**config.mk**
```make
export PLATFORM = asap7
export DESIGN_NAME = prio_encoder_rr
export DESIGN_NICKNAME = d
export VERILOG_FILES = /design/src/rtl/prio_encoder_rr.sv
export SDC_FILE = /design/constraint.sdc
export NUM_CORES = 1
export LEC_CHECK = 0
export ABC_AREA = 1
export BUFFER_PORTS_ARGS = -buffer_cell BUFx2_ASAP7_75t_R
export CAP_MARGIN = 20
export CORE_MARGIN = 1
export CORE_UTILIZATION = 50
export CORNER = BC
export DETAILED_ROUTE_END_ITERATION = 8
export GPL_TIMING_DRIVEN = 0
export PLACE_DENSITY = 0.79
export SLEW_MARGIN = 10
export SYNTH_ARGS = -nofsm -noshare
export SYNTH_HDL_FRONTEND = slang
export SYNTH_SLANG_ARGS = --single-unit
```
**constraint.sdc**
```tcl
# times in ps, capacitances in fF
create_clock -name clk -period 256 [get_ports clk]
set_clock_uncertainty 5 [all_clocks]
set_input_delay 12.8 -clock clk [delete_from_list [all_inputs] [get_ports clk]]
set_output_delay 12.8 -clock clk [all_outputs]
set_load 2 [all_outputs]
```
**src/rtl/prio_encoder_rr.sv**
```systemverilog
// prio_encoder_rr: registered N-input priority encoder with fixed or round-robin
// policy, per-input masking and a valid/ready output stage.
module prio_encoder_rr #(
   parameter int N       = 8,
   parameter bit RR_MODE = 1'b0,
   parameter int W       = $clog2(N)
) (
   input  logic         clk,
   input  logic         rst,
   input  logic [N-1:0] req,
   input  logic [N-1:0] mask,
   input  logic         out_ready,
   output logic         out_valid,
   output logic [W-1:0] out_idx,
   output logic [N-1:0] out_onehot
);
   logic [W-1:0] ptr, start, cand, g;
   logic [N-1:0] eff;
   logic         load, any;
   always_comb begin
      eff   = req & ~mask;
      load  = !out_valid || out_ready;
      any   = |eff;
      start = RR_MODE ? ptr : W'(N-1);
      cand  = '0;
      g     = '0;
      // Walk from the farthest candidate back to start so the closest set bit wins.
      for (int k = N - 1; k >= 0; k--) begin
         cand = W'((int'(start) - k + N) % N);
         if (eff[cand]) g = cand;
      end
   end
   always_ff @(posedge clk or posedge rst) begin
      if (rst) begin
         out_valid  <= 1'b0;
         out_idx    <= '0;
         out_onehot <= '0;
         ptr        <= W'(N-1);
      end else if (load) begin
         out_valid  <= any;
         out_idx    <= any ? g : '0;
         out_onehot <= any ? (N'(1) << g) : '0;
         if (RR_MODE && any) ptr <= (g == '0) ? W'(N-1) : g - W'(1);
      end
   end
endmodule

```
==> flow_metrics.env, run 1 <==
export IMPL_setup_viol=0
export IMPL_ant_nets=0
export IMPL_cts_tree="built"
export IMPL_vdd_drop_max_uv=3786
export IMPL_overflow=0
export IMPL_reg2regPathDepth=4
export IMPL_dieWidth_um=6.871
export IMPL_synth_cell_type_count=19
export IMPL_wl_per_cell_um=1.134
export IMPL_p_per_area_nw_per_um2=11230
export IMPL_avgSynthCellArea_sq_um=0.1236
export IMPL_via_per_inst=4.916
export IMPL_hpwl_um=183.8
export IMPL_synthTopCellsByCount="26 x INVx1, 16 x NAND2x1, 12 x DFFASRHQNx1"
export IMPL_yosysMostFrequentCell="INVx1"
export IMPL_groute_usage_overall_pct=6.122
export IMPL_switching_share_pct=35.66
export IMPL_yosys_warnings=1
export IMPL_clkTransAtPathRegs_ps=18
export IMPL_seq_area_frac_synth_pct=38.33
export IMPL_synth_area_top_cells="DFFASRHQNx1 38%, NAND2x1 12%, OAI21x1 11%, INVx1 9.6%, AOI21x1 5.9%"
export IMPL_pwr_share_seq_pct=33.9
export IMPL_ys_ff_latch=12
export IMPL_comb_power_share_pct=34.8
export IMPL_fin_nets=165
export IMPL_clkSinkCount=12
export IMPL_via_count=880
export IMPL_synth_top_cell_area_share_pct=38.33
export IMPL_gp_congestion=0.4862
export IMPL_maxCapViolCount=0
export IMPL_insertion_delay_ps=30
export IMPL_critPathKind="register to register"
export IMPL_cts_setup_buffers=0
export IMPL_cts_made_buffers=3
export IMPL_cp_required_ps=269
export IMPL_clockBufferDepth=2
export IMPL_wirelength_um=203
export IMPL_die_area_sq_um=47.21
export IMPL_synth_ff_type="DFFASRHQNx1"
export IMPL_drive_above_1_share_pct=38.62
export IMPL_slew_viol_final=0
export IMPL_coreArea_sq_um=22.06
export IMPL_async_flop_share_pct=100.0
export IMPL_m3_wirelength_um=104
export IMPL_p_leak_uw=0.007919
export IMPL_internal_power_uw=117.2
export IMPL_drt_pass1_iterations=2
export IMPL_initial_utilization_pct=53.80
export IMPL_grt_pass1_vias=949
export IMPL_antenna_cells=0
export IMPL_portBuffers=30
export IMPL_rsz0062_at_grt="false"
export IMPL_final_setup_tns_ps=0
export IMPL_drc=0
export IMPL_path_max_fanout=10
export IMPL_holdPathStages=5
export IMPL_slew_headroom_pct=77.06
export IMPL_m2_length_um=73
export IMPL_fp_row_count=17
export IMPL_tightestPinTransition_ps=73.42
export IMPL_crit_path_end_kind="register"
export IMPL_fmax_mhz=7156
export IMPL_outcome="completed"
export IMPL_area_growth_pct=36.61
export IMPL_critical_path_arrival_ps=153
export IMPL_grt_pass1_wl_um=380
export IMPL_grt_max_degree=13
export IMPL_clockRootBuffer="BUFx2"
export IMPL_die_y_um=6.871
export IMPL_synth_top_area_cell="DFFASRHQNx1"
export IMPL_synthCells=96
export IMPL_ios=31
export IMPL_wl_m4_um=15
export IMPL_hold_viol_final=0
export IMPL_fin_crit_ps=139.7
export IMPL_syn_area_sq_um=11.87
export IMPL_htreeDepth=1
export IMPL_fin_crit_sh_pct=54.59
export IMPL_crit_path_start_kind="register"
export IMPL_totalPowerFinal_uw=182.2
export IMPL_drt_iter0_drc=9
export IMPL_holdCritPathClass="primary input to register"
export IMPL_clkPwrFrac_pct=31.3
export IMPL_power_switching_uw=64.96
==> power groups by stage <==
stage                     Clock, uW  Sequential, uW  Combinational (uW)
final                          57.1            61.7                63.4
after global routing           60.0            62.0                67.0
after CTS                      57.8            61.8                63.9
after detailed placement          0            63.2                62.4
after global placement            0            63.0                61.4
after floorplan                   0            62.8                44.2
==> cell families (layout without fill, tap and decap cells) <==
| family | Yosys count | after routing | share of synthesized area [%] |
|---|---|---|---|
| AND/OR/NAND/NOR | 31 | 31 | 28.62 |
| flip-flops | 12 | 12 | 38.33 |
| other | 1 | 12 | 0.3686 |
| AO/OA/AOI/OAI | 19 | 19 | 18.55 |
| buffers and inverters | 33 | 71 | 14.13 |
==> what timing repair did <==
action / 4_1_cts / 5_1_grt
hold buffers: 4 / 0
resized for setup: 0 / 0
endpoints found under the hold margin: 14 / 0
==> critical path: stages (launching register included) <==
cell and delay [ps]:
DFFASRHQNx1 50, NOR2x2 18, BUFx6f 21, AO32x1 18
BUFx2 13
==> flip-flops by register name (all words and copies together), names as in the netlist <==
register    count
out_onehot      8
out_idx         3
out_valid       1
==> final cells by class <==
| class | count | area (sq um) |
|---|---|---|
| inverter | 32 | 1.531 |
| sequential | 12 | 4.549 |
| clock buffer | 4 | 0.3937 |
| tap | 34 | 0.9914 |
| tie | 12 | 0.5249 |
| fill | 123 | 5.847 |
| timing repair buffer | 34 | 2.479 |
| buffer | 1 | 0.1458 |
| multi-input combinational | 50 | 5.599 |
==> worst paths after layout <==
check / start / endpoint / slack, ps
min: mask[7] / out_onehot[2]$_DFFE_PP0P_ / 3
min in group asynchronous: rst / out_onehot[6]$_DFFE_PP0P_ / 3
max reg2reg: out_valid$_DFFE_PP0P_ / out_onehot[6]$_DFFE_PP0P_ / 116
min reg2reg: out_onehot[7]$_DFFE_PP0P_ / out_onehot[7]$_DFFE_PP0P_ / 35
max: out_valid$_DFFE_PP0P_ / out_onehot[6]$_DFFE_PP0P_ / 116
max in group asynchronous: rst / out_onehot[0]$_DFFE_PP0P_ / 228
==> stage by stage <==
stage               worst slack [ps]  hold slack [ps]  instances  util [%]  cell area (sq um)
floorplan                      128.4            8.866        107         -              12.35
global placement               122.3            23.89        171     70.39              15.53
detailed placement             121.6            24.87        171     70.39              15.53
CTS                            116.2            2.977        179     73.50              16.21
global route                   112.7            3.200        179     73.50              16.21
finish                         116.3            2.534        179     73.50              16.21
==> placed cells by master, fill, tap and decap left out <==
master	instances
BUFx2	37
INVx1	26
NAND2x1	16
DFFASRHQNx1	12
TIEHIx1	12
OAI21x1	11
AOI21x1	6
NAND2x2	4
INVx2	4
NOR2x1	4
NOR2x2	3
INVx4	1
BUFx6f	1
AO32x1	1
AND2x2	1
NAND3x1	1
NOR3x2	1
INVx3	1
OA21x2	1
OR2x2	1
BUFx8	1
==> per-layer routing <==
metal	GRT usage, %	vias up	part of all wire (%)
M2	12.16	458	36
M7	0	-	0
M6	0	0	0
M5	3.065	0	4.4
M4	1.630	15	7.4
M1	-	361	-
M3	12.90	46	51
(Power assumes the default switching activity.)
==> run 2: changes to the inputs <==
--- a/config.mk
+++ b/config.mk
@@ -5,11 +5,11 @@
 export SDC_FILE = /design/constraint.sdc
 export NUM_CORES = 1
 export LEC_CHECK = 0
-export ABC_AREA = 1
+export ABC_AREA = 0
 export BUFFER_PORTS_ARGS = -buffer_cell BUFx2_ASAP7_75t_R
 export CAP_MARGIN = 20
 export CORE_MARGIN = 1
-export CORE_UTILIZATION = 50
+export CORE_UTILIZATION = 48
 export CORNER = BC
 export DETAILED_ROUTE_END_ITERATION = 8
 export GPL_TIMING_DRIVEN = 0
==> constraint.sdc (replaced) <==
# times in ps, capacitances in fF
create_clock -name clk -period 130 [get_ports clk]
set_clock_uncertainty 5 [all_clocks]
set_input_delay 6.5 -clock clk [delete_from_list [all_inputs] [get_ports clk]]
set_output_delay 6.5 -clock clk [all_outputs]
set_load 2 [all_outputs]
==> run 2 against run 1 <==
  * Critical endpoint is now out_onehot[0]$_DFFE_PP0P_
  * Largest cell class is now sequential cells
  * Design area shrank 5.9%
  * Global-route usage grew 1.0 points
  * Wire length grew 5.4%
  * Via count shrank 3.6%
  * Area after synthesis shrank 18%
  * Highest routed layer unchanged
  * Utilization grew 5.3 points
  * Die area shrank 10%
  * Combinational power grew 70%
  * Worst hold slack gained 0.065 ps
  * The flow now finishes with violations (negative setup slack)
  * Clock power grew 98%
  * Non-clock buffer count grew 14
==> flow_metrics.env, run 2 <==
export IMPL_yosys_warnings=1
export IMPL_drc=0
export IMPL_seq_area_frac_synth_pct=46.50
export IMPL_grt_use_m2_pct=12.81
export IMPL_drt_iter0_drc=5
export IMPL_grt_pass1_wl_um=375
export IMPL_clkSinkCount=12
export IMPL_final_setup_tns_ps=-157.4
export IMPL_vdd_drop_max_uv=9166
export IMPL_yosysMostFrequentCell="INVx1"
export IMPL_cp_required_ps=144
export IMPL_fmax_mhz=6305
export IMPL_avgSynthCellArea_sq_um=0.1359
export IMPL_crit_path_end_kind="register"
export IMPL_wl_per_cell_um=1.281
export IMPL_place_area_sq_um=13.38
export IMPL_via_per_inst=5.078
export IMPL_outcome="finished, violations left"
export IMPL_reg2reg_slack_ps=-29
export IMPL_hpwl_um=161
export IMPL_grt_max_degree=13
export IMPL_top_usage_layer="M3"
export IMPL_overflow=0
export IMPL_cts_made_buffers=3
export IMPL_clockBufferDepth=2
export IMPL_synthCells=72
export IMPL_slew_viol_final=0
export IMPL_p_leak_uw=0.007264
export IMPL_fin_nets=155
export IMPL_crit_path_start_kind="register"
export IMPL_cts_tree="built"
export IMPL_hold_viol_final=0
export IMPL_synth_area_top_cells="DFFASRHQNx1 46%, INVx1 11%, NAND2x1 6.3%, AO32x1 3.6%, AOI21x1 3.6%"
export IMPL_via_count=848
export IMPL_dieWidth_um=6.514
export IMPL_path_max_fanout=6
export IMPL_maxCapViolCount=0
export IMPL_largest_reg_flops=8
export IMPL_grtUsagem3_pct=14.59
export IMPL_synth_top_cell_area_share_pct=46.50
export IMPL_initial_utilization_pct=50.53
export IMPL_clockRootBuffer="BUFx2"
export IMPL_top_regs="out_onehot x8, out_idx x3, out_valid x1"
export IMPL_failed_checks="negative setup slack"
export IMPL_portBuffers=30
export IMPL_insertion_delay_ps=30
export IMPL_ys_ff_latch=12
export IMPL_coreArea_sq_um=19.36
export IMPL_grt_pass1_vias=891
export IMPL_die_y_um=6.514
export IMPL_grtUsagem4_pct=3.200
export IMPL_area_growth_pct=55.89
export IMPL_mostFrequentLayoutCell="BUFx2"
export IMPL_drt_pass1_iterations=6
export IMPL_wirelength_um=214
export IMPL_ios=31
export IMPL_p_per_area_nw_per_um2=22570
export IMPL_fin_crit_ps=158.6
export IMPL_setup_slack_ps=-28.61
export IMPL_fp_row_count=16
export IMPL_rsz0062_at_grt="true"
export IMPL_final_cell_mix="45 x BUFx2, 23 x INVx1, 12 x DFFASRHQNx1, 12 x TIEHIx1"
export IMPL_gp_congestion=0.4793
export IMPL_critical_path_arrival_ps=172
export IMPL_slew_headroom_pct=77.21
export IMPL_htreeDepth=1
export IMPL_async_flop_share_pct=100.0
export IMPL_fin_crit_sh_pct=122.0
export IMPL_syn_area_sq_um=9.783
export IMPL_design_area_sq_um=15.25
export IMPL_fillerInstances=107
export IMPL_critPathKind="register to register"
export IMPL_groute_usage_overall_pct=7.119
export IMPL_drive_above_1_share_pct=45.93
export IMPL_synth_top_area_cell="DFFASRHQNx1"
export IMPL_synth_cell_type_count=23
export IMPL_clkTransAtPathRegs_ps=17
export IMPL_setup_viol=12
export IMPL_ant_nets=0
export IMPL_synthTopCellsByCount="24 x INVx1, 12 x DFFASRHQNx1, 7 x NAND2x1"
export IMPL_tightestPinTransition_ps=72.92
export IMPL_holdCritPathClass="primary input to register"
export IMPL_antenna_cells=0
export IMPL_top_register="out_onehot"
export IMPL_die_area_sq_um=42.43
export IMPL_synth_ff_type="DFFASRHQNx1"
==> run 2: cell count changes after synthesis, moves of 3 or more <==
cell and change:
OAI21x1 -10, AOI21x1 -3, NAND2x2 -4, INVx2 -4, NAND2x1 -9, NOR2x1 -3
==> run 2: layout make-up <==
type	count	area (sq um)	area share, %
well taps	32	0.9331	6.119
tie cells	12	0.5249	3.442
repair buffers	49	3.674	24.09
clock buffers	4	0.3937	2.581
multi-input cells	34	4.112	26.96
flip-flops and latches	12	4.549	29.83
inverters	24	1.064	6.979
==> run 2: final timing paths <==
path,from,to,depth (start not counted)
setup / recovery,out_valid$_DFFE_PP0P_,out_onehot[0]$_DFFE_PP0P_,5
hold / removal,req[6],out_onehot[6]$_DFFE_PP0P_,3
setup reg to reg,out_valid$_DFFE_PP0P_,out_onehot[0]$_DFFE_PP0P_,5
hold reg to reg,out_onehot[1]$_DFFE_PP0P_,out_onehot[1]$_DFFE_PP0P_,1
max in group asynchronous,rst,out_onehot[4]$_DFFE_PP0P_,4
min in group asynchronous,rst,out_idx[1]$_DFFE_PP0P_,4
==> run 2: routing by layer <==
layer  routed length [um]  vias up
M1                      -      347
M6                      0        0
M3                    108       54
M7                      0        -
M4                     22       16
M2                     66      431
M5                     17        0
==> run 2: cells by family (layout without fill, tap and decap cells) <==
family                 count (synthesis)  after routing  share of synthesized area, %
AOI/OAI and AO/OA                     20             20                         26.83
buffers and inverters                 25             77                         12.22
DFF                                   12             12                         46.50
other                                  1             12                        0.4471
and+or+nand+nor                       14             14                         14.01
==> run 2: where the power goes <==
| part | internal, uW | switching [uW] |
|---|---|---|
| combinational | 53.3 | 55.0 |
| sequential | 116 | 7.63 |
| clock | 65.4 | 47.2 |
| total | 234 | 110 |
==> run 2: repair_timing <==
item,4_1_cts,5_1_grt
endpoints found under the hold margin,19,0
setup buffers,6,1
gates resized for setup,3,1
pin swaps,5,7
hold buffers,13,0
cloned,0,0
endpoints found under the setup margin,11,13
==> run 2: through the flow <==
step           hold slack (ps)  total power (uW)  setup slack, ps  cells  utilization, %
2_1_floorplan            2.566             184.2           -46.13     83               -
3_3_place_gp             17.92             217.0           -54.77    145           69.13
3_5_place_dp             18.24             218.4           -55.61    145           69.13
4_1_cts                  2.454             344.3           -28.68    167           78.69
5_1_grt                  1.706             356.2           -33.26    167           78.77
6_report                 2.599             344.2           -28.61    167           78.77
==> run 2: worst max-delay path, cell delays in order (launching register included) <==
cell,delay [ps]
DFFASRHQNx1,50
NOR2x2,11
AOI221x1,14
OA211x2,30
AND4x1,24
AO21x2,13
==> run 3: changes to the inputs <==
--- a/config.mk
+++ b/config.mk
@@ -6,7 +6,7 @@
 export NUM_CORES = 1
 export LEC_CHECK = 0
 export ABC_AREA = 0
-export BUFFER_PORTS_ARGS = -buffer_cell BUFx2_ASAP7_75t_R
+export BUFFER_PORTS_ARGS = -buffer_cell BUFx3_ASAP7_75t_R
 export CAP_MARGIN = 20
 export CORE_MARGIN = 1
 export CORE_UTILIZATION = 48
==> run 3 against run 2 <==
  * Via count up 0.35%
  * Largest power group unchanged
  * Final cell count unchanged
  * Critical path type unchanged
  * Register-to-register slack worse by 4 ps
  * The flow still finishes with violations (negative setup slack)
  * Total power up 2.6%
  * Global-route usage down 0.050 points
==> flow_metrics.env, run 3 (same netlist as run 2, synthesis figures left out) <==
export IMPL_fp_row_count=16
export IMPL_worstHoldEndpoint="out_onehot[6]$_DFFE_PP0P_"
export IMPL_largest_reg_flops=8
export IMPL_grt_max_degree=13
export IMPL_outcome="finished, violations left"
export IMPL_place_area_sq_um=13.82
export IMPL_clkSinkCount=12
export IMPL_wirelength_um=217
export IMPL_mostFrequentLayoutCell="BUFx3"
export IMPL_holdWs_ps=1.755
export IMPL_design_area_sq_um=15.72
export IMPL_rsz0062_at_grt="true"
export IMPL_htreeDepth=1
export IMPL_critPathKind="register to register"
export IMPL_crit_chain="NOR2x2 -> AOI221x1 -> OA211x2 -> AND4x1 -> AO21x2"
export IMPL_crit_path_end_kind="register"
export IMPL_reg2reg_slack_ps=-32
export IMPL_cp_depth=5
export IMPL_dieWidth_um=6.514
export IMPL_fmax_mhz=6157
export IMPL_via_per_inst=5.096
export IMPL_fillerInstances=105
export IMPL_tightestPinTransition_ps=75.73
export IMPL_setup_viol=12
export IMPL_min_from="req[6]"
export IMPL_clockBufferDepth=2
export IMPL_holdPathStages=3
export IMPL_setup_slack_ps=-32.41
export IMPL_cp_required_ps=144
export IMPL_fin_crit_sh_pct=124.9
export IMPL_antenna_cells=0
export IMPL_drc=0
export IMPL_hold_viol_final=0
export IMPL_path_max_fanout=6
export IMPL_fin_nets=155
export IMPL_vdd_drop_max_uv=8968
export IMPL_area_growth_pct=60.66
export IMPL_r2r_start="out_valid$_DFFE_PP0P_"
export IMPL_grt_pass1_wl_um=380
export IMPL_via_count=851
export IMPL_fin_crit_ps=162.4
export IMPL_p_leak_uw=0.008079
export IMPL_holdCritPathClass="primary input to register"
export IMPL_drive_above_1_share_pct=45.93
export IMPL_reg2regPathDepth=5
export IMPL_final_setup_tns_ps=-181.6
export IMPL_ant_nets=0
export IMPL_gp_congestion=0.4770
export IMPL_reg2reg_to="out_onehot[0]$_DFFE_PP0P_"
export IMPL_final_cell_mix="34 x BUFx3, 23 x INVx1, 17 x BUFx2"
export IMPL_wl_per_cell_um=1.299
export IMPL_groute_usage_overall_pct=7.069
export IMPL_clockRootBuffer="BUFx2"
export IMPL_failed_checks="negative setup slack"
export IMPL_die_y_um=6.514
export IMPL_die_area_sq_um=42.43
export IMPL_slew_viol_final=0
export IMPL_drt_pass1_iterations=4
export IMPL_fin_cells=167
export IMPL_cts_made_buffers=3
export IMPL_initial_utilization_pct=50.53
export IMPL_coreArea_sq_um=19.36
export IMPL_critical_path_arrival_ps=176
export IMPL_critPathSlowestCell="DFFASRHQNx1"
export IMPL_overflow=0
export IMPL_finish_utilization_pct=81.17
export IMPL_crit_path_start_kind="register"
export IMPL_grt_pass1_vias=902
export IMPL_drt_iter0_drc=5
export IMPL_p_per_area_nw_per_um2=22460
export IMPL_slew_headroom_pct=76.34
export IMPL_portBuffers=30
export IMPL_crit_buf_inv=0
export IMPL_cpLargestDelayFamily="compound AO/OA/AOI/OAI gates"
export IMPL_dp_cells=145
export IMPL_top_register="out_onehot"
export IMPL_hpwl_um=165.8
export IMPL_maxCapViolCount=0
export IMPL_cts_tree="built"
export IMPL_top_regs="out_onehot x8, out_idx x3, out_valid x1"
export IMPL_slowest_delay_ps=50
export IMPL_clkTransAtPathRegs_ps=17
export IMPL_ios=31
export IMPL_insertion_delay_ps=30
==> run 3: cell count changes in the layout (fill, tap and decap cells not counted) <==
cell / delta
BUFx2: -28
BUFx3: +27
BUFx6f: +1
==> run 3: where the power goes <==
| group | leakage, uW | switching (uW) | internal [uW] | total (uW) |
|---|---|---|---|---|
| Combinational | 0.00645 | 56.2 | 61.6 | 118 |
| Sequential | 0.00134 | 7.64 | 116 | 123 |
| Clock | 0.000283 | 46.5 | 65.4 | 112 |
==> run 3: worst max-delay path by stage <==
stage	from	end	slack, ps
floorplan	out_valid$_DFFE_PP0P_	out_onehot[0]$_DFFE_PP0P_	-46
global placement	out_valid$_DFFE_PP0P_	out_onehot[0]$_DFFE_PP0P_	-55
detailed placement	out_valid$_DFFE_PP0P_	out_onehot[0]$_DFFE_PP0P_	-56
CTS	out_valid$_DFFE_PP0P_	out_onehot[0]$_DFFE_PP0P_	-33
global route	out_valid$_DFFE_PP0P_	out_onehot[0]$_DFFE_PP0P_	-36
finish	out_valid$_DFFE_PP0P_	out_onehot[0]$_DFFE_PP0P_	-32
==> run 3: area by class of cell <==
cell class                 count  area (sq um)  share of cell area (%)
clock buffer                   4        0.3937                   2.505
tie                           12        0.5249                   3.340
sequential                    12         4.549                   28.94
tap                           32        0.9331                   5.937
inverter                      24         1.064                   6.772
timing repair buffer          49         4.141                   26.35
multi-input combinational     34         4.112                   26.16
==> run 3: stage by stage <==
stage | setup slack, ps | power, uW
after floorplan | -46.13 | 184.2
after global placement | -55.02 | 226.3
after detailed placement | -55.53 | 228.1
after CTS | -33.28 | 351.8
after global routing | -35.97 | 366.2
final | -32.41 | 353.1
==> run 3: repair_timing <==
action	CTS	global route
resized for setup	2	2
pin swaps	5	6
hold buffers	14	0
setup buffers	4	1
setup endpoints to repair	11	12
hold endpoints to repair	20	0
==> run 3: tightest hold or removal path, stage by stage <==
cell and delay [ps]:
BUFx2 11, BUFx3 14, AO32x1 19
==> run 3: layer usage <==
layer	GRT usage [%]	wire (um)	vias to the layer above
M1	-	-	347
M2	12.65	71	449
M3	15.50	117	40
M4	2.900	18	15
M5	3.381	10	0
M6	0	0	0
M7	0	0	-
